The PDK used here is ASAP7 with modified .lib files: the timing, capacitance and power values were changed, while the .lef, .gds and wire RC files are unchanged. All results below are for the modified .lib, and differ from what the original PDK gives.

File: config.mk
export PLATFORM = asap7
export DESIGN_NAME = rollover_logger
export DESIGN_NICKNAME = d
export VERILOG_FILES = /design/src/rtl/rollover_logger.sv
export SDC_FILE = /design/constraint.sdc
export NUM_CORES = 1
export LEC_CHECK = 0
export BC_NLDM_LIB_FILES = /design/modified/asap7sc7p5t_AO_RVT_FF_nldm_211120.lib /design/modified/asap7sc7p5t_INVBUF_RVT_FF_nldm_220122.lib /design/modified/asap7sc7p5t_OA_RVT_FF_nldm_211120.lib /design/modified/asap7sc7p5t_SIMPLE_RVT_FF_nldm_211120.lib /design/modified/asap7sc7p5t_SEQ_RVT_FF_nldm_220123.lib
export BUFFER_PORTS_ARGS = -buffer_cell BUFx2_ASAP7_75t_R
export CAP_MARGIN = 15
export CORE_ASPECT_RATIO = 1.75
export CORE_MARGIN = 1
export CORE_UTILIZATION = 35
export CORNER = BC
export DETAILED_ROUTE_END_ITERATION = 10
export PLACE_DENSITY = 0.52
export SYNTH_ARGS = -nofsm -noshare
export SYNTH_HDL_FRONTEND = slang
export SYNTH_SLANG_ARGS = --single-unit
File: constraint.sdc
# times in ps, capacitances in fF
create_clock -name clk -period 440 [get_ports clk]
set_input_delay 88 -clock clk [delete_from_list [all_inputs] [get_ports clk]]
set_output_delay 88 -clock clk [all_outputs]
set_load 1 [all_outputs]
File: src/rtl/rollover_logger.sv
// rollover_logger
//   Captures counter wrap events (direction, counter value, timestamp) into a
//   small FIFO for a downstream consumer. Events that find the FIFO full are
//   dropped and counted in sticky/saturating statistics.
//
// Parameters
//   DEPTH  FIFO entries (power of 2, >= 2)
//   TS_W   free-running timestamp width
//
// Ports
//   clk        sole clock, rising edge
//   srst_n     asynchronous active-low reset
//   en         capture enable
//   rollover   wrap indication, level-sampled every cycle
//   up         wrap direction (1 = overflow, 0 = underflow)
//   count      upstream counter value logged with each event
//   out_ready  consumer accepts the head entry
//   clr_ovf    clears ovf and drop_cnt
//   out_valid  head entry present
//   out_dir    head entry direction
//   out_count  head entry counter value
//   out_ts     head entry timestamp
//   fill       occupied entries, 0..DEPTH
//   ovf        sticky: at least one event dropped
//   drop_cnt   dropped events, saturating at 255
module rollover_logger #(
  parameter int DEPTH = 4,
  parameter int TS_W  = 16
) (
  input  logic                     clk,
  input  logic                     srst_n,
  input  logic                     en,
  input  logic                     rollover,
  input  logic                     up,
  input  logic [7:0]               count,
  input  logic                     out_ready,
  input  logic                     clr_ovf,
  output logic                     out_valid,
  output logic                     out_dir,
  output logic [7:0]               out_count,
  output logic [TS_W-1:0]          out_ts,
  output logic [$clog2(DEPTH):0]   fill,
  output logic                     ovf,
  output logic [7:0]               drop_cnt
);

  localparam int AW = $clog2(DEPTH);
  localparam int FW = AW + 1;
  localparam logic [FW-1:0] FULL = FW'(DEPTH);

  logic [TS_W-1:0] ts;
  logic [AW-1:0]   wr_ptr;
  logic [AW-1:0]   rd_ptr;

  logic            mem_dir [DEPTH];
  logic [7:0]      mem_cnt [DEPTH];
  logic [TS_W-1:0] mem_ts  [DEPTH];

  logic evt;
  logic pop;
  logic full;
  logic push;
  logic drop;

  assign evt  = rollover & en;
  assign pop  = (fill != '0) & out_ready;
  assign full = (fill == FULL);
  // A full FIFO still accepts an event when the head leaves in the same cycle.
  assign push = evt & (~full | pop);
  assign drop = evt & full & ~pop;

  always_ff @(posedge clk or negedge srst_n) begin
    if (!srst_n) begin
      ts     <= '0;
      wr_ptr <= '0;
      rd_ptr <= '0;
      fill   <= '0;
    end else begin
      ts <= ts + 1'b1;
      if (push) wr_ptr <= wr_ptr + 1'b1;
      if (pop)  rd_ptr <= rd_ptr + 1'b1;
      case ({push, pop})
        2'b10:   fill <= fill + 1'b1;
        2'b01:   fill <= fill - 1'b1;
        default: fill <= fill;
      endcase
    end
  end

  // Storage needs no reset: fill and the pointers decide what is visible.
  always_ff @(posedge clk) begin
    if (push && srst_n) begin
      mem_dir[wr_ptr] <= up;
      mem_cnt[wr_ptr] <= count;
      mem_ts[wr_ptr]  <= ts;
    end
  end

  // A clear coinciding with a drop keeps that drop as the first new one.
  always_ff @(posedge clk or negedge srst_n) begin
    if (!srst_n) begin
      ovf      <= 1'b0;
      drop_cnt <= '0;
    end else if (clr_ovf) begin
      ovf      <= drop;
      drop_cnt <= drop ? 8'd1 : 8'd0;
    end else if (drop) begin
      ovf <= 1'b1;
      if (drop_cnt != '1) drop_cnt <= drop_cnt + 1'b1;
    end
  end

  always_comb begin
    out_valid = 1'b0;
    out_dir   = 1'b0;
    out_count = '0;
    out_ts    = '0;
    if (fill != '0) begin
      out_valid = 1'b1;
      out_dir   = mem_dir[rd_ptr];
      out_count = mem_cnt[rd_ptr];
      out_ts    = mem_ts[rd_ptr];
    end
  end

endmodule
File: asap7_excerpts/config.mk
# From asap7/config.mk (excerpt)
# The design's config.mk overrides what is set with ?=.
export DONT_USE_CELLS          = *x1p*_ASAP7* *xp*_ASAP7*
export DONT_USE_CELLS          += SDF* ICG*
export IO_PLACER_H             ?= M4
export IO_PLACER_V             ?= M5
export PLACE_DENSITY ?= 0.60
export MIN_ROUTING_LAYER       ?= M2
export MIN_CLK_ROUTING_LAYER   ?= M4
export MAX_ROUTING_LAYER       ?= M7
File: asap7_excerpts/tech.lef
# From asap7/lef/asap7_tech_1x_201209.lef (excerpt)
LAYER M1
  TYPE ROUTING ;
  DIRECTION VERTICAL ;
  PITCH 0.036 ;
  WIDTH 0.018 ;
END M1
LAYER M2
  TYPE ROUTING ;
  DIRECTION HORIZONTAL ;
  WIDTH 0.018 ;
  PITCH 0.045 0.036 ;
END M2
LAYER M3
  TYPE ROUTING ;
  DIRECTION VERTICAL ;
  PITCH 0.036 ;
  WIDTH 0.018 ;
END M3
LAYER M4
  TYPE ROUTING ;
  DIRECTION HORIZONTAL ;
  PITCH 0.048 ;
  WIDTH 0.024 ;
END M4
LAYER M5
  TYPE ROUTING ;
  DIRECTION VERTICAL ;
  PITCH 0.048 ;
  WIDTH 0.024 ;
END M5
LAYER M6
  TYPE ROUTING ;
  DIRECTION HORIZONTAL ;
  PITCH 0.064 ;
  WIDTH 0.032 ;
END M6
LAYER M7
  TYPE ROUTING ;
  DIRECTION VERTICAL ;
  PITCH 0.064 ;
  WIDTH 0.032 ;
  TYPE ROUTING ;
  DIRECTION VERTICAL ;
END M7
# From asap7/lef/asap7sc7p5t_28_R_1x_220121a.lef (excerpt)
SITE asap7sc7p5t
  CLASS CORE ;
  SIZE 0.054 BY 0.270 ;
END asap7sc7p5t
File: asap7_excerpts/setRC.tcl
# From asap7/setRC.tcl (excerpt)
# kohm/um and fF/um, for estimates until the routed wires are extracted.
set_layer_rc -layer M2 -resistance 4.62311E-02 -capacitance 1.84542E-01
set_layer_rc -layer M3 -resistance 3.63251E-02 -capacitance 1.53955E-01
set_layer_rc -layer M4 -resistance 2.03083E-02 -capacitance 1.89434E-01
set_layer_rc -layer M5 -resistance 1.93005E-02 -capacitance 1.71593E-01
set_layer_rc -layer M6 -resistance 1.18619E-02 -capacitance 1.76146E-01
set_layer_rc -layer M7 -resistance 1.25311E-02 -capacitance 1.47030E-01
set_wire_rc -signal -resistance 3.23151E-02 -capacitance 1.73323E-01
set_wire_rc -clock -resistance 5.13971E-02 -capacitance 1.44549E-01
File: asap7_excerpts/modified/cells.lib
/* modified .lib: these are not the original PDK's values */
/* Excerpt of the modified library that the flow read. It holds, for a selection of cell families,
   the type with the most instances after synthesis (run 1). It also covers part of the worst setup
   path after synthesis (run 1). Delay tables are given for some arcs of that path, cut to the rows
   and columns near its slews and loads. Where several tables fit an arc's edges, the slowest sets
   its delay; tables that set no delay on this path are left out. Further tables are examples, with
   their first few index points only. All files have the units and conditions of the first. Other
   cells, attributes and tables are omitted. */
/* /design/modified/asap7sc7p5t_AO_RVT_FF_nldm_211120.lib (modified) */
library (asap7sc7p5t_AO_RVT_FF_nldm_211120) {
  delay_model : table_lookup;
  capacitive_load_unit (1,ff);
  leakage_power_unit : "1pW";
  time_unit : "1ps";
  voltage_unit : "1V";
  nom_voltage : 0.77;
  lu_table_template (delay_template_7x7_x1) {
    variable_1 : input_net_transition;
    variable_2 : total_output_net_capacitance;
  }
  power_lut_template (power_template_7x7_x1) {
    variable_1 : input_transition_time;
    variable_2 : total_output_net_capacitance;
  }
  cell (AOI21x1_ASAP7_75t_R) {
    area : 0.11664;
    leakage_power () {
      value : 130.076;
    }
    pin (Y) {
      direction : output;
      function : "(!A1 * !B) + (!A2 * !B)";
      max_capacitance : 23.04;
      timing () {
        related_pin : "A1";
        timing_sense : negative_unate;
        timing_type : combinational;
        cell_rise (delay_template_7x7_x1) {
          index_1 ("5, 10, 20");
          index_2 ("0.36, 0.72");
          values ( \
            "6.26655, 7.35459", \
            "7.25377, 8.46334", \
            "8.60445, 9.99721" \
          );
        }
      }
      internal_power () {
        related_pin : "B";
        when : "(!A1 * !A2)";
        rise_power (power_template_7x7_x1) {
          index_1 ("5, 10, 20");
          index_2 ("0.36, 0.72, 1.44");
          values ( \
            "0.376768, 0.382315, 0.38808", \
            "0.370427, 0.373505, 0.378934", \
            "0.375352, 0.376452, 0.378428" \
          );
        }
      }
    }
    pin (A1) {
      direction : input;
      capacitance : 1.153;
    }
    pin (A2) {
      direction : input;
      capacitance : 1.01349;
    }
    pin (B) {
      direction : input;
      capacitance : 1.15471;
    }
  }
}
/* /design/modified/asap7sc7p5t_INVBUF_RVT_FF_nldm_220122.lib (modified) */
library (asap7sc7p5t_INVBUF_RVT_FF_nldm_211120) {
  lu_table_template (delay_template_7x7_x1) {
    variable_1 : input_net_transition;
    variable_2 : total_output_net_capacitance;
  }
  cell (BUFx2_ASAP7_75t_R) {
    area : 0.0729;
    leakage_power () {
      value : 184.395;
    }
    pin (Y) {
      direction : output;
      function : "A";
      max_capacitance : 92.16;
      timing () {
        related_pin : "A";
        timing_sense : positive_unate;
        timing_type : combinational;
        cell_fall (delay_template_7x7_x1) {
          index_1 ("5, 10, 20, 40");
          index_2 ("5.76, 11.52");
          values ( \
            "24.8589, 33.7446", \
            "26.9201, 35.8031", \
            "30.9354, 39.7645", \
            "37.3522, 46.2972" \
          );
        }
      }
    }
    pin (A) {
      direction : input;
      capacitance : 0.54819;
    }
  }
  cell (INVx1_ASAP7_75t_R) {
    area : 0.04374;
    leakage_power () {
      value : 52.8382;
    }
    pin (Y) {
      direction : output;
      function : "!A";
      max_capacitance : 46.08;
    }
    pin (A) {
      direction : input;
      capacitance : 0.663205;
    }
  }
  cell (INVx2_ASAP7_75t_R) {
    area : 0.05832;
    pin (Y) {
      direction : output;
      function : "!A";
      max_capacitance : 92.16;
      timing () {
        related_pin : "A";
        timing_sense : negative_unate;
        timing_type : combinational;
        cell_fall (delay_template_7x7_x1) {
          index_1 ("20, 40");
          index_2 ("1.44, 2.88, 5.76");
          values ( \
            "6.32506, 8.86108, 12.7359", \
            "7.93775, 11.365, 16.5388" \
          );
        }
      }
    }
    pin (A) {
      direction : input;
      capacitance : 1.28084;
    }
  }
}
/* /design/modified/asap7sc7p5t_OA_RVT_FF_nldm_211120.lib (modified) */
library (asap7sc7p5t_OA_RVT_FF_nldm_211120) {
  lu_table_template (delay_template_7x7_x1) {
    variable_1 : input_net_transition;
    variable_2 : total_output_net_capacitance;
  }
  cell (OA211x2_ASAP7_75t_R) {
    area : 0.11664;
    leakage_power () {
      value : 179.088;
    }
    pin (Y) {
      direction : output;
      function : "(A1 * B * C) + (A2 * B * C)";
      max_capacitance : 92.16;
    }
    pin (A1) {
      direction : input;
      capacitance : 0.584459;
    }
    pin (A2) {
      direction : input;
      capacitance : 0.616053;
    }
    pin (B) {
      direction : input;
      capacitance : 0.471978;
    }
    pin (C) {
      direction : input;
      capacitance : 0.483042;
    }
  }
  cell (OA21x2_ASAP7_75t_R) {
    area : 0.10206;
    pin (Y) {
      direction : output;
      function : "(A1 * B) + (A2 * B)";
      max_capacitance : 92.16;
      timing () {
        related_pin : "B";
        timing_sense : positive_unate;
        timing_type : combinational;
        when : "(A1 * A2)";
        cell_fall (delay_template_7x7_x1) {
          index_1 ("20, 40");
          index_2 ("1.44, 2.88");
          values ( \
            "18.5681, 20.8311", \
            "23.4953, 25.8567" \
          );
        }
      }
    }
    pin (A1) {
      direction : input;
      capacitance : 0.667826;
    }
    pin (A2) {
      direction : input;
      capacitance : 0.700369;
    }
    pin (B) {
      direction : input;
      capacitance : 0.687227;
    }
  }
}
/* /design/modified/asap7sc7p5t_SIMPLE_RVT_FF_nldm_211120.lib (modified) */
library (asap7sc7p5t_SIMPLE_RVT_FF_nldm_250407) {
  lu_table_template (delay_template_7x7) {
    variable_1 : input_net_transition;
    variable_2 : total_output_net_capacitance;
  }
  power_lut_template (power_template_7x7) {
    variable_1 : input_transition_time;
    variable_2 : total_output_net_capacitance;
  }
  cell (AND4x1_ASAP7_75t_R) {
    area : 0.10206;
    cell_leakage_power : 113.788;
    leakage_power () {
      value : 113.788;
    }
    pin (Y) {
      direction : output;
      function : "(A * B * C * D)";
      max_capacitance : 46.08;
      timing () {
        related_pin : "A";
        timing_sense : positive_unate;
        timing_type : combinational;
        cell_rise (delay_template_7x7) {
          index_1 ("5, 10, 20");
          index_2 ("0.72, 1.44, 2.88");
          values ( \
            "22.4605, 25.8651, 31.5803", \
            "23.8264, 27.2296, 32.9305", \
            "26.8841, 30.2717, 35.9554" \
          );
        }
      }
      internal_power () {
        related_pin : "D";
        rise_power (power_template_7x7) {
          index_1 ("5, 10, 20");
          index_2 ("0.72, 1.44");
          values ( \
            "0.419312, 0.427255", \
            "0.408535, 0.416326", \
            "0.397102, 0.40383" \
          );
        }
      }
    }
    pin (A) {
      direction : input;
      capacitance : 0.703621;
    }
    pin (B) {
      direction : input;
      capacitance : 0.656829;
    }
    pin (C) {
      direction : input;
      capacitance : 0.654959;
    }
    pin (D) {
      direction : input;
      capacitance : 0.67416;
    }
  }
  cell (NAND2x1_ASAP7_75t_R) {
    area : 0.08748;
    cell_leakage_power : 143.125;
    leakage_power () {
      value : 143.125;
    }
    pin (Y) {
      direction : output;
      function : "(!A) + (!B)";
      max_capacitance : 46.08;
      timing () {
        related_pin : "A";
        timing_sense : negative_unate;
        timing_type : combinational;
        cell_rise (delay_template_7x7) {
          index_1 ("5, 10");
          index_2 ("0.72, 1.44");
          values ( \
            "6.97945, 8.78148", \
            "8.45458, 10.2674" \
          );
        }
      }
    }
    pin (A) {
      direction : input;
      capacitance : 0.971082;
    }
    pin (B) {
      direction : input;
      capacitance : 0.972495;
    }
  }
  cell (NOR2x1_ASAP7_75t_R) {
    area : 0.08748;
    cell_leakage_power : 83.0299;
    leakage_power () {
      value : 83.0299;
    }
    pin (Y) {
      direction : output;
      function : "(!A * !B)";
      max_capacitance : 46.08;
      timing () {
        related_pin : "A";
        timing_sense : negative_unate;
        timing_type : combinational;
        cell_rise (delay_template_7x7) {
          index_1 ("5, 10");
          index_2 ("0.72, 1.44");
          values ( \
            "6.72714, 8.60009", \
            "7.93548, 9.86821" \
          );
        }
      }
    }
    pin (A) {
      direction : input;
      capacitance : 1.26375;
    }
    pin (B) {
      direction : input;
      capacitance : 1.28086;
    }
  }
  cell (OR3x1_ASAP7_75t_R) {
    area : 0.08748;
    cell_leakage_power : 157.262;
    leakage_power () {
      value : 157.262;
    }
    pin (Y) {
      direction : output;
      function : "(A) + (B) + (C)";
      max_capacitance : 46.08;
      timing () {
        related_pin : "A";
        timing_sense : positive_unate;
        timing_type : combinational;
        cell_fall (delay_template_7x7) {
          index_1 ("10, 20");
          index_2 ("0.72, 1.44, 2.88");
          values ( \
            "12.8845, 14.5962, 17.4502", \
            "14.7929, 16.5032, 19.3573" \
          );
        }
      }
    }
    pin (A) {
      direction : input;
      capacitance : 0.666769;
    }
    pin (B) {
      direction : input;
      capacitance : 0.625451;
    }
    pin (C) {
      direction : input;
      capacitance : 0.659193;
    }
  }
  cell (TIEHIx1_ASAP7_75t_R) {
    area : 0.04374;
    cell_leakage_power : 1.24538;
    leakage_power () {
      value : 1.24538;
    }
    pin (H) {
      direction : output;
      function : "1";
    }
  }
  cell (XOR2x2_ASAP7_75t_R) {
    area : 0.16038;
    cell_leakage_power : 343.83;
    leakage_power () {
      value : 343.83;
    }
    pin (Y) {
      direction : output;
      function : "(A * !B) + (!A * B)";
      max_capacitance : 92.16;
      timing () {
        related_pin : "A";
        timing_sense : non_unate;
        timing_type : combinational;
        cell_rise (delay_template_7x7) {
          index_1 ("5, 10");
          index_2 ("1.44, 2.88");
          values ( \
            "16.4296, 18.2684", \
            "17.4733, 19.315" \
          );
        }
      }
    }
    pin (A) {
      direction : input;
      capacitance : 1.20495;
    }
    pin (B) {
      direction : input;
      capacitance : 1.30891;
    }
  }
}
/* /design/modified/asap7sc7p5t_SEQ_RVT_FF_nldm_220123.lib (modified) */
library (asap7sc7p5t_SEQ_RVT_FF_nldm_220123) {
  lu_table_template (delay_template_7x7) {
    variable_1 : input_net_transition;
    variable_2 : total_output_net_capacitance;
  }
  power_lut_template (passive_power_template_7x1) {
    variable_1 : input_transition_time;
  }
  cell (DFFASRHQNx1_ASAP7_75t_R) {
    area : 0.37908;
    pin (QN) {
      direction : output;
      function : "IQN";
      max_capacitance : 46.08;
      timing () {
        related_pin : "CLK";
        timing_sense : non_unate;
        timing_type : rising_edge;
        cell_rise (delay_template_7x7) {
          index_1 ("5, 10");
          index_2 ("0.72, 1.44");
          values ( \
            "24.7524, 27.1188", \
            "25.7675, 28.1407" \
          );
        }
      }
    }
    pin (CLK) {
      direction : input;
      capacitance : 0.538373;
    }
    pin (D) {
      direction : input;
      capacitance : 0.667069;
    }
    pin (RESETN) {
      direction : input;
      capacitance : 0.859113;
    }
    pin (SETN) {
      direction : input;
      capacitance : 1.24597;
    }
    ff (IQN,IQNN) {
      clear : "!SETN";
      clocked_on : "CLK";
      next_state : "!D";
      preset : "!RESETN";
    }
  }
  cell (DFFHQNx1_ASAP7_75t_R) {
    area : 0.2916;
    leakage_power () {
      value : 375.238;
    }
    pin (QN) {
      direction : output;
      function : "IQN";
      max_capacitance : 46.08;
    }
    pin (CLK) {
      direction : input;
      capacitance : 0.558551;
      internal_power () {
        when : "(!D * !QN)";
        fall_power (passive_power_template_7x1) {
          index_1 ("5, 10, 20");
          values ( \
            "0.715339, 0.709565, 0.704426" \
          );
        }
      }
    }
    pin (D) {
      direction : input;
      capacitance : 0.664844;
    }
    ff (IQN,IQNN) {
      clocked_on : "CLK";
      next_state : "!D";
    }
  }
}
(results with the modified .lib)
---- Cells and area after synthesis (run 1), for the excerpt's cell types ----
cells by type
  cell type         number  total area (um^2)
  AND4x1            102     10.410
  DFFHQNx1          100     29.160
  INVx1             82      3.587
  AOI21x1           71      8.281
  OA211x2           56      6.532
  NAND2x1           53      4.636
  BUFx2             43      3.135
  DFFASRHQNx1       32      12.131
  OA21x2            27      2.756
  OR3x1             16      1.400
  XOR2x2            10      1.604
  NOR2x1            4       0.350
  INVx2             4       0.233
  TIEHIx1           1       0.044
  other types (24)  116     14.041
  all cells         717     98.298

---- Cell delays on the worst setup path before layout (run 1) ----
No wires, ideal clock.
launch
  path kind ............................... register -> output
  launch clock arrival .................... 0.0 ps
arc by arc
  cell type    pins       edge in and out  input slew (ps)  load capacitance (fF)  cell delay (ps)
  DFFASRHQNx1  CLK to QN  rise to rise     0.0              0.55                   23.2
  BUFx2        A to Y     rise to rise     8.2              5.17                   24.8
  INVx2        A to Y     rise to fall     23.4             4.69                   11.9
  OR3x1        A to Y     fall to fall     14.8             0.55                   13.4
  BUFx2        A to Y     fall to fall     5.2              6.98                   26.8
  BUFx2        A to Y     fall to fall     25.9             6.80                   34.4
  OA21x2       B to Y     fall to fall     25.7             1.00                   19.3
at the end point
  arrival time ............................ 153.7 ps
  required time ........................... 352.0 ps
  setup slack ............................. 198.3 ps

(results with the modified .lib)
==> out/metrics.yaml, run 1 <==
yosys.cell_count.top_type: "AND4x1_ASAP7_75t_R"
clk_path_buf_depth: 2
clock_latency_ps: 76
fp.coreArea_sq_um: 276.3
m3RoutedLength_microns: 1121
clk_transition_reported_paths_ps: 13
tritoncts: "done"
finalWeightedCongestion: 0.5343
regToRegSetupSlack_ps: 126
ff2ff_path_depth: 3
worst_slew_margin_rel_pct: 34.70
placement.io_buffers: 52
die_area_sq_um: 354.5
finalWorstSetupSlack_ps: 40.43
finalPower_uw: 2774
wirelength_m2_microns: 771
maximum_number_of_pins_on_one_net_before_global_route_repair: 97
final.period_utilization_pct: 90.81
areaGrowthSynthToFinish_pct: 10.66
cp_slowest_cell: "INVx1_ASAP7_75t_R"
iteration_0_drc_count_of_the_detailed_router: 166
hold_end: "mem_ts[1][13]$_DFFE_PP_"
maxCapViolations: 0
synth-xor-area-share_pct: 2.284
floorplan.die.width_microns: 14.67
detailroute.wirelength.m4_microns: 147
timing.critical_path.cells: "INVx1 > OA211x2 > OA21x2 > BUFx2"
power.density_cell_area_nw_per_um2: 25500
first_global_vias: 6244
synth_simple_gate_area_share_pct: 21.15
grt_util_m4_pct: 2.362
post-cts-setup-buffer-count: 0
count_of_filler_cells_inserted_in_the_layout: 1284
synth_comb_area_leader: "compound AO/OA/AOI/OAI gates"
synth.cell_area_sq_um: 98.30
initial_utilization_pct: 35.57
skew_ps: 8.344
min_path_type: "register to register"
antenna_violating_nets_left: 0
antenna_cells: 0
status: "complete, no violations"
cp-startpoint: "rd_ptr[1]$_DFFE_PN0P_"
tightestPinTransition_ps: 209.0
synth.top_cells.by_count: "102 x AND4x1_ASAP7_75t_R, 100 x DFFHQNx1_ASAP7_75t_R, 82 x INVx1_ASAP7_75t_R"
postSynthRegisterBits: 132
netlist_instances: 717
clock_sink_count: 132
global_route.usage.total_pct: 7.293
global_route.usage.m3_pct: 15.70
critical_path_class: "register to primary output"
die_h_microns: 24.17
cts.root.buffer_cell: "BUFx8_ASAP7_75t_R"
drt-vias-per-instance: 7.190
cts_inserted_buffers: 17
non_filler_instance_count_after_layout: 928
min_period_ps: 399.6
final-setup-viol-count: 0
worstSetupStartpointType: "register"
drt_drc_violations_left: 0
timing.critical_path.arrival_ps: 312
critical_path.endpoint_type: "primary output"
detailedPlacementHpwl_microns: 1293
synth_area_leaders: "DFFHQNx1_ASAP7_75t_R 30%, DFFASRHQNx1_ASAP7_75t_R 12%, AND4x1_ASAP7_75t_R 11%"
io-pin-count: 53
final_core_utilization_pct: 39.36
slew_violations: 0
dominantRegCellSynth: "DFFHQNx1_ASAP7_75t_R"
wl_per_cell_microns: 2.252
synth_compound_area_share_pct: 23.08
depth_of_the_worst_hold_timing_path: 1
crit_required_ps: 352
timing.critical_path.fanout_max: 27
holdCritStartpoint: "mem_ts[1][13]$_DFFE_PP_"
grt_pass1_wl_microns: 3267
num_vias: 6672
placement.setup.worst_slack_ps: 111.2
drt_wl_total_microns: 2090
yosys.area.top_type_share_pct: 29.66
tns_ps: 0
globalRoute.busiestLayer: "M3"
drive_above_1_share_pct: 30.16
synthesis.area_per_instance_sq_um: 0.1371
yosys.cell_types.count: 38
r2r_start: "wr_ptr[0]$_DFFE_PN0P_"
gr-usage-m2_pct: 15.07
cts_hold_repair.buffers: 0
unrepaired_setup_endpoints_after_global_routing: "no"
overflow: 0
power.leakage_uw: 0.1265
synth.largest_area_cell: "DFFHQNx1_ASAP7_75t_R"
largest_incremental_delay_on_the_critical_path_ps: 69
vdd_drop_max_uv: 8013
timing.rr.end: "mem_cnt[3][2]$_DFFE_PP_"
cts_resizes: 0
placed_cells: 896
async_flop_share_pct: 24.24
nets: 768
drt_pre_antenna_iters: 4
cts-htree-levels: 4
achievable_clock_frequency_mhz: 2503
synth.yosys.warnings: 1
synthesized_area_fraction_occupied_by_adder_cells_pct: 0
hold_viol_final: 0
synth_sequential_area_ratio_pct: 42.01
placement_rows: 81
## kinds of logic (layout without fill, tap and decap cells)
family / after synthesis / after routing
xor+xnor: 14 / 14
simple gates: 209 / 209
compound gates: 202 / 202
buf+inv: 159 / 177
other cells: 1 / 32
flops: 132 / 132
## area by class of cell
class	instances	area [sq um]	area share, %
Multi-Input combinational cell	425	45.72	42.03
Sequential cell	132	41.29	37.96
Clock buffer	29	7.173	6.594
Tap cell	162	4.724	4.343
Timing Repair Buffer	59	4.461	4.101
Inverter	86	3.820	3.512
Tie cell	32	1.400	1.287
Clock inverter	3	0.1895	0.1742
## worst max-delay path: cells and delay by family (launching register included)
| kind | cells | cell delay, ps |
|---|---|---|
| AOI/OAI and AO/OA | 2 | 80 |
| buffers and inverters | 2 | 87 |
| DFF | 1 | 66 |
## metrics by stage
step	hold WS (ps)	cell area, sq um
2_1_floorplan	18.61	99.65
5_1_grt	25.78	108.8
6_report	26.31	108.8
4_1_cts	22.65	108.8
3_5_place_dp	26.49	101.4
3_3_place_gp	26.18	101.4
## worst max path at each step
stage / end / slack (ps) / cells after the start
6_report: out_ts[11] / 40 / 4
5_1_grt: out_ts[7] / 19 / 4
4_1_cts: out_ts[7] / 36 / 4
3_5_place_dp: out_ts[7] / 111 / 4
3_3_place_gp: out_ts[3] / 113 / 4
2_1_floorplan: out_ts[10] / 198 / 6
## state kept, by name, summed over array words and instances (netlist names)
| register | flops |
|---|---|
| mem_cnt | 32 |
| mem_dir | 4 |
| mem_ts | 64 |
| ts | 16 |
| drop_cnt | 8 |
| rd_ptr | 2 |
| ovf | 1 |
| wr_ptr | 2 |
| fill | 3 |
## where the power goes
group	total, uW	leakage [uW]	switching [uW]	internal [uW]
clock	1070	0.0151	213	853
sequential	887	0.0455	151	736
combinational	820	0.0659	338	483
total	2770	0.127	702	2070
## routing by layer
metal | vias up | share of wire [%]
M7 | - | 0
M6 | 0 | 0
M5 | 0 | 2.3
M4 | 41 | 7.0
M3 | 334 | 54
M2 | 3736 | 37
M1 | 2561 | -
## cells in the final DEF (no fill, tap or decap), types with 2 or more instances in the layout
cell,count
OAI21x1_ASAP7_75t_R,7
OA211x2_ASAP7_75t_R,56
BUFx6f_ASAP7_75t_R,2
OR4x2_ASAP7_75t_R,2
XOR2x2_ASAP7_75t_R,10
NOR2x1_ASAP7_75t_R,4
BUFx3_ASAP7_75t_R,6
BUFx4f_ASAP7_75t_R,2
OR5x1_ASAP7_75t_R,2
AND2x2_ASAP7_75t_R,7
OR3x1_ASAP7_75t_R,16
OR3x4_ASAP7_75t_R,2
OR4x1_ASAP7_75t_R,5
AO21x2_ASAP7_75t_R,16
OR3x2_ASAP7_75t_R,2
NAND2x1_ASAP7_75t_R,53
INVx3_ASAP7_75t_R,2
AO21x1_ASAP7_75t_R,21
AO31x2_ASAP7_75t_R,2
OR2x2_ASAP7_75t_R,2
BUFx4_ASAP7_75t_R,3
AOI21x1_ASAP7_75t_R,71
TIEHIx1_ASAP7_75t_R,32
XNOR2x2_ASAP7_75t_R,4
BUFx2_ASAP7_75t_R,55
DFFASRHQNx1_ASAP7_75t_R,32
AND4x1_ASAP7_75t_R,102
DFFHQNx1_ASAP7_75t_R,100
INVx1_ASAP7_75t_R,83
BUFx16f_ASAP7_75t_R,19
NAND3x2_ASAP7_75t_R,2
OA21x2_ASAP7_75t_R,27
INVx2_ASAP7_75t_R,4
AND3x1_ASAP7_75t_R,6
Power figures use the tool's default switching activity.
==> run 2, diff against run 1 <==
- CORE_UTILIZATION: 35 -> 50
- PLACE_DENSITY: 0.52 -> 0.69
- clock period: 440 -> 480 ps (I/O delays scaled with it)
(results with the modified .lib)
==> out/metrics.yaml, run 2 (same netlist as run 1, synthesis figures left out) <==
registers_with_the_most_flip_flops: "mem_ts (64), mem_cnt (32), ts (16)"  # unchanged
drive_above_1_share_pct: 30.29  # was 30.16%
timing.rr.end: "mem_ts[3][7]$_DFFE_PP_"  # was mem_cnt[3][2]$_DFFE_PP_
placement.setup.worst_slack_ps: 143.1  # was 111.2 ps
min_path_type: "register to register"  # unchanged
finalWorstSetupSlack_ps: 62.61  # was 40.43 ps
unrepaired_setup_endpoints_after_global_routing: "no"  # unchanged
die_h_microns: 20.55  # was 24.17 microns
wl_per_cell_microns: 2.211  # was 2.252 microns
maxCapViolations: 0  # unchanged
first_global_vias: 6380  # was 6244
drt_pre_antenna_iters: 3  # was 4
critPathTopFamily: "buffers and inverters"  # unchanged
ff2ff_path_depth: 5  # was 3
post-cts-setup-buffer-count: 0  # unchanged
cp_slowest_cell: "DFFASRHQNx1_ASAP7_75t_R"  # was INVx1_ASAP7_75t_R
mostFrequentLayoutCells: "102 x AND4x1_ASAP7_75t_R, 100 x DFFHQNx1_ASAP7_75t_R, 82 x INVx1_ASAP7_75t_R"  # was 102 x AND4x1_ASAP7_75t_R, 100 x DFFHQNx1_ASAP7_75t_R, 83 x INVx1_ASAP7_75t_R
timing.critical_path.to: "out_ts[10]"  # was out_ts[11]
global_route.usage.total_pct: 9.461  # was 7.293%
hold_viol_final: 0  # unchanged
cts_inserted_buffers: 17  # unchanged
r2r_start: "fill[1]$_DFFE_PN0P_"  # was wr_ptr[0]$_DFFE_PN0P_
cts.root.buffer_cell: "BUFx4_ASAP7_75t_R"  # was BUFx8_ASAP7_75t_R
critPathBufInv: 2  # unchanged
final.period_utilization_pct: 86.96
skew_ps: 4.542  # was 8.344 ps
areaGrowthSynthToFinish_pct: 8.811  # was 10.66%
die_area_sq_um: 258.9  # was 354.5 sq um
antenna_violating_nets_left: 0  # unchanged
maximum_number_of_pins_on_one_net_before_global_route_repair: 65  # was 97
cts_resizes: 0  # unchanged
floorplan.die.width_microns: 12.60  # was 14.67 microns
grt_pass1_wl_microns: 3201  # was 3267 microns
achievable_clock_frequency_mhz: 2396
clk_path_buf_depth: 2  # unchanged
tritoncts: "done"  # unchanged
nets: 768  # unchanged
crit_cells: 4  # unchanged
regToRegSetupSlack_ps: 213  # was 126 ps
overflow: 0  # unchanged
io-pin-count: 53  # unchanged
finalWeightedCongestion: 0.5422  # was 0.5343
drt_wl_total_microns: 1994  # was 2090 microns
worstSetupStartpointType: "register"  # unchanged
crit_required_ps: 384  # was 352 ps
tightestPinTransition_ps: 159.5  # was 209.0 ps
placement_rows: 68  # was 81
largest_register_ff_count: 64  # unchanged
drt_drc_violations_left: 0  # unchanged
tns_ps: 0  # unchanged
largest_incremental_delay_on_the_critical_path_ps: 68  # was 69 ps
final-setup-viol-count: 0  # unchanged
power.density_cell_area_nw_per_um2: 22370  # was 25500 nW/um^2
slew_violations: 0  # unchanged
final-seq-area_sq_um: 41.29  # unchanged
registers.top_by_ff_count: "mem_ts"  # unchanged
min_period_ps: 417.4
fp.coreArea_sq_um: 193.3  # was 276.3 sq um
antenna_cells: 0  # unchanged
cts-htree-levels: 4  # unchanged
clock_latency_ps: 80  # was 76 ps
iteration_0_drc_count_of_the_detailed_router: 131  # was 166
placement.io_buffers: 52  # unchanged
most_common_cell_after_layout_fill_and_taps_aside: "AND4x1_ASAP7_75t_R"  # unchanged
power.leakage_uw: 0.1238  # was 0.1265 uW
cp-startpoint: "rd_ptr[1]$_DFFE_PN0P_"  # unchanged
depth_of_the_worst_hold_timing_path: 1  # unchanged
drt-vias-per-instance: 7.376  # was 7.190
timing.critical_path.arrival_ps: 321  # was 312 ps
num_vias: 6653  # was 6672
vdd_drop_max_uv: 10040  # was 8013 uV
timing.critical_path.cells: "INVx1 > OA211x2 > OA21x2 > BUFx2"  # unchanged
worst_slew_margin_rel_pct: 50.16  # was 34.70%
multi_input_logic_area_sq_um: 45.72  # unchanged
count_of_filler_cells_inserted_in_the_layout: 1007  # was 1284
critical_path_class: "register to primary output"  # unchanged
cts_hold_repair.buffers: 0  # unchanged
clk_transition_reported_paths_ps: 15  # was 13 ps
timing.critical_path.fanout_max: 27  # unchanged
detailedPlacementHpwl_microns: 1246  # was 1293 microns
initial_utilization_pct: 50.84  # was 35.57%
status: "complete, no violations"  # unchanged
clock_sink_count: 132  # unchanged
critical_path.endpoint_type: "primary output"  # unchanged
==> run 2: changes by cell type in the layout (fill, tap and decap cells not counted) <==
cell                 previous run  this run
BUFx10_ASAP7_75t_R              0        16
INVx1_ASAP7_75t_R              83        82
BUFx2_ASAP7_75t_R              55        52
BUFx8_ASAP7_75t_R               1         0
BUFx5_ASAP7_75t_R               0         1
BUFx16f_ASAP7_75t_R            19         6
BUFx6f_ASAP7_75t_R              2         3
INVx5_ASAP7_75t_R               0         1
BUFx3_ASAP7_75t_R               6         5
==> run 2: how the worst min path moves through the flow <==
stage	startpoint	end	slack [ps]
2_1_floorplan	ts[0]$_DFF_PN0_	ts[0]$_DFF_PN0_	19
3_3_place_gp	mem_ts[3][15]$_DFFE_PP_	mem_ts[3][15]$_DFFE_PP_	26
4_1_cts	mem_ts[3][14]$_DFFE_PP_	mem_ts[3][14]$_DFFE_PP_	27
5_1_grt	mem_ts[0][4]$_DFFE_PP_	mem_ts[0][4]$_DFFE_PP_	27
3_5_place_dp	mem_ts[3][14]$_DFFE_PP_	mem_ts[3][14]$_DFFE_PP_	26
6_report	mem_ts[3][14]$_DFFE_PP_	mem_ts[3][14]$_DFFE_PP_	26
==> run 2: stage by stage <==
stage / utilization (%) / instance area [sq um] / cells / hold WS (ps) / power, uW
after floorplan: - / 99.65 / 748 / 18.61 / 1472
after global placement: 52.10 / 100.7 / 870 / 26.16 / 1569
after detailed placement: 52.10 / 100.7 / 870 / 26.45 / 1580
after CTS: 55.32 / 107.0 / 902 / 26.61 / 2400
after global routing: 55.32 / 107.0 / 902 / 27.17 / 2454
final: 55.32 / 107.0 / 902 / 26.43 / 2392
==> run 2: report_power, final <==
part	internal, uW	total (uW)	switching [uW]
Combinational	442	746	304
Clock	646	828	182
Sequential	673	818	145
==> run 2: cell type report <==
| cell class | instances | area share [%] |
|---|---|---|
| Clock inverter | 3 | 0.2317 |
| Multi-Input combinational cell | 425 | 42.75 |
| Clock buffer | 29 | 5.603 |
| Sequential cell | 132 | 38.60 |
| Inverter | 86 | 3.571 |
| Timing Repair Buffer | 59 | 4.226 |
| Tie cell | 32 | 1.309 |
| Tap cell | 136 | 3.708 |
==> run 2: routing by layer <==
metal | wire, microns | share of wire (%) | vias up | GRT usage [%]
M1 | - | - | 2562 | -
M2 | 687 | 34 | 3675 | 19.27
M3 | 1129 | 57 | 364 | 21.56
M4 | 133 | 6.7 | 52 | 2.102
M5 | 43 | 2.2 | 0 | 2.604
M6 | 0 | 0 | 0 | 0
M7 | 0 | 0 | - | 0
==> run 3, diff against run 2 <==
==> constraint.sdc (replaced) <==
# times in ps, capacitances in fF
create_clock -name clk -period 480 [get_ports clk]
set_input_delay 0 -clock clk [delete_from_list [all_inputs] [get_ports clk]]
set_output_delay 0 -clock clk [all_outputs]
set_load 1 [all_outputs]
(results with the modified .lib)
==> out/metrics.yaml, run 3 (same netlist as run 1, synthesis figures left out) <==
crit_required_ps: 480  # was 384 ps
power.leakage_uw: 0.1277  # was 0.1238 uW
most_common_cell_after_layout_fill_and_taps_aside: "BUFx2_ASAP7_75t_R"  # was AND4x1_ASAP7_75t_R
final-setup-viol-count: 0  # unchanged
first_global_vias: 6643  # was 6380
cts_inserted_buffers: 17  # unchanged
timing.critical_path.fanout_max: 27  # unchanged
worstSetupStartpointType: "register"  # unchanged
worst_slew_margin_rel_pct: 18.44  # was 50.16%
post-cts-setup-buffer-count: 0  # unchanged
drt_pre_antenna_iters: 4  # was 3
cp_slowest_cell: "INVx1_ASAP7_75t_R"  # was DFFASRHQNx1_ASAP7_75t_R
mostFrequentLayoutCells: "106 x BUFx2_ASAP7_75t_R, 102 x AND4x1_ASAP7_75t_R, 100 x DFFHQNx1_ASAP7_75t_R"  # was 102 x AND4x1_ASAP7_75t_R, 100 x DFFHQNx1_ASAP7_75t_R, 82 x INVx1_ASAP7_75t_R
timing.critical_path.arrival_ps: 324  # was 321 ps
nets: 818  # was 768
die_area_sq_um: 258.9  # unchanged
critPathBufInv: 2  # unchanged
clk_path_buf_depth: 2  # unchanged
unrepaired_setup_endpoints_after_global_routing: "no"  # unchanged
wl_per_cell_microns: 2.071  # was 2.211 microns
critical_path_class: "register to primary output"  # unchanged
io-pin-count: 53  # unchanged
vdd_drop_max_uv: 9340  # was 10040 uV
achievable_clock_frequency_mhz: 3085  # was 2396 MHz
registers_with_the_most_flip_flops: "mem_ts (64), mem_cnt (32), ts (16)"  # unchanged
largest_register_ff_count: 64  # unchanged
worst_hold_slack_ps: 3.916  # was 26.43 ps
fp.coreArea_sq_um: 193.3  # unchanged
finalWeightedCongestion: 0.5348  # was 0.5422
clock_sink_count: 132  # unchanged
drt_drc_violations_left: 0  # unchanged
slew_violations: 0  # unchanged
final_core_utilization_pct: 56.93  # was 55.32%
cts.root.buffer_cell: "BUFx4_ASAP7_75t_R"  # unchanged
drt-vias-per-instance: 7.214  # was 7.376
tns_ps: 0  # unchanged
global_route.usage.total_pct: 9.271  # was 9.461%
registers.top_by_ff_count: "mem_ts"  # unchanged
initial_utilization_pct: 50.84  # unchanged
maxCapViolations: 0  # unchanged
antenna_cells: 0  # unchanged
tritoncts: "done"  # unchanged
areaGrowthSynthToFinish_pct: 11.97  # was 8.811%
detailedPlacementHpwl_microns: 1176  # was 1246 microns
maximum_number_of_pins_on_one_net_before_global_route_repair: 102  # was 65
drt_wl_total_microns: 1972  # was 1994 microns
critical_path.endpoint_type: "primary output"  # unchanged
antenna_violating_nets_left: 0  # unchanged
skew_ps: 4.813  # was 4.542 ps
iteration_0_drc_count_of_the_detailed_router: 191  # was 131
hold_viol_final: 0  # unchanged
power.density_cell_area_nw_per_um2: 21330  # was 22370 nW/um^2
placement_rows: 68  # unchanged
num_vias: 6868  # was 6653
critPathTopFamily: "buffers and inverters"  # unchanged
cts-htree-levels: 4  # unchanged
grt_pass1_wl_microns: 3178  # was 3201 microns
floorplan.die.width_microns: 12.60  # unchanged
overflow: 0  # unchanged
largest_incremental_delay_on_the_critical_path_ps: 68  # about the same
clock_latency_ps: 79  # was 80 ps
placement.io_buffers: 52  # unchanged
min_period_ps: 324.2  # was 417.4 ps
final.period_utilization_pct: 67.53  # was 86.96%
drive_above_1_share_pct: 34.56  # was 30.29%
min_path_type: "input pin to asynchronous set/reset pin"  # was register to register
tightestPinTransition_ps: 261.0  # was 159.5 ps
clk_transition_reported_paths_ps: 15  # about the same
die_h_microns: 20.55  # unchanged
status: "complete, no violations"  # unchanged
timing.critical_path.cells: "INVx1 > OA211x2 > OA21x2 > BUFx2"  # unchanged
## run 3: changes by cell type in the layout (fill, tap and decap cells not counted), sizes merged
cell	delta
BUF	+49
INV	+1
## run 3: worst paths after layout
| kind | startpoint | to | slack [ps] | cells past startpoint |
|---|---|---|---|---|
| min in group clk | count[2] | mem_cnt[1][2]$_DFFE_PP_ | 6 | 6 |
| worst min register to register | mem_ts[1][4]$_DFFE_PP_ | mem_ts[1][4]$_DFFE_PP_ | 26 | 1 |
| worst min-delay path | srst_n | ts[7]$_DFF_PN0_ | 4 | 3 |
| max in group asynchronous | srst_n | ts[1]$_DFF_PN0_ | 443 | 3 |
| worst max register to register | wr_ptr[0]$_DFFE_PN0P_ | mem_cnt[3][6]$_DFFE_PP_ | 179 | 3 |
| worst max-delay path | rd_ptr[1]$_DFFE_PN0P_ | out_count[7] | 156 | 4 |
## run 3: layout make-up
cell class              instances  area (sq um)
fillers                       979         83.27
multi-input cells             425         45.72
flip-flops and latches        132         41.29
repair buffers                109         8.048
clock buffers                  28         5.453
well taps                     136         3.966
inverters                      86         3.820
tie cells                      32         1.400
clock inverters                 4        0.3645
## run 3: metrics by stage
stage | total power, uW | area [sq um] | std cells | setup WS [ps]
floorplan | 1472 | 99.65 | 748 | 311.3
global placement | 1561 | 100.3 | 866 | 176.5
detailed placement | 1575 | 100.3 | 866 | 178.2
CTS | 2348 | 110.1 | 952 | 158.1
global route | 2405 | 110.1 | 952 | 144.4
finish | 2348 | 110.1 | 952 | 155.8
## run 3: tightest hold or removal path: stages
cell	delay [ps]
BUFx2_ASAP7_75t_R	13
BUFx2_ASAP7_75t_R	22
BUFx2_ASAP7_75t_R	65
## run 3: routing by layer
layer	vias to the layer above	wire length [microns]	GRT usage, %
M7	-	0	0
M4	40	126	2.238
M5	0	35	2.083
M2	3842	681	18.42
M3	325	1128	21.72
M6	0	0	0
M1	2661	-	-
## run 3: report_power, final
part	leakage [uW]	total (uW)	internal [uW]	switching, uW
clock	0.0114	766	585	180
sequential	0.0455	810	673	137
combinational	0.0709	772	461	311
total	0.128	2350	1720	628
## run 3: what timing repair did
item	in CTS	in global routing
gates resized for setup	0	0
hold buffers	54	0
hold endpoints to repair	84	0
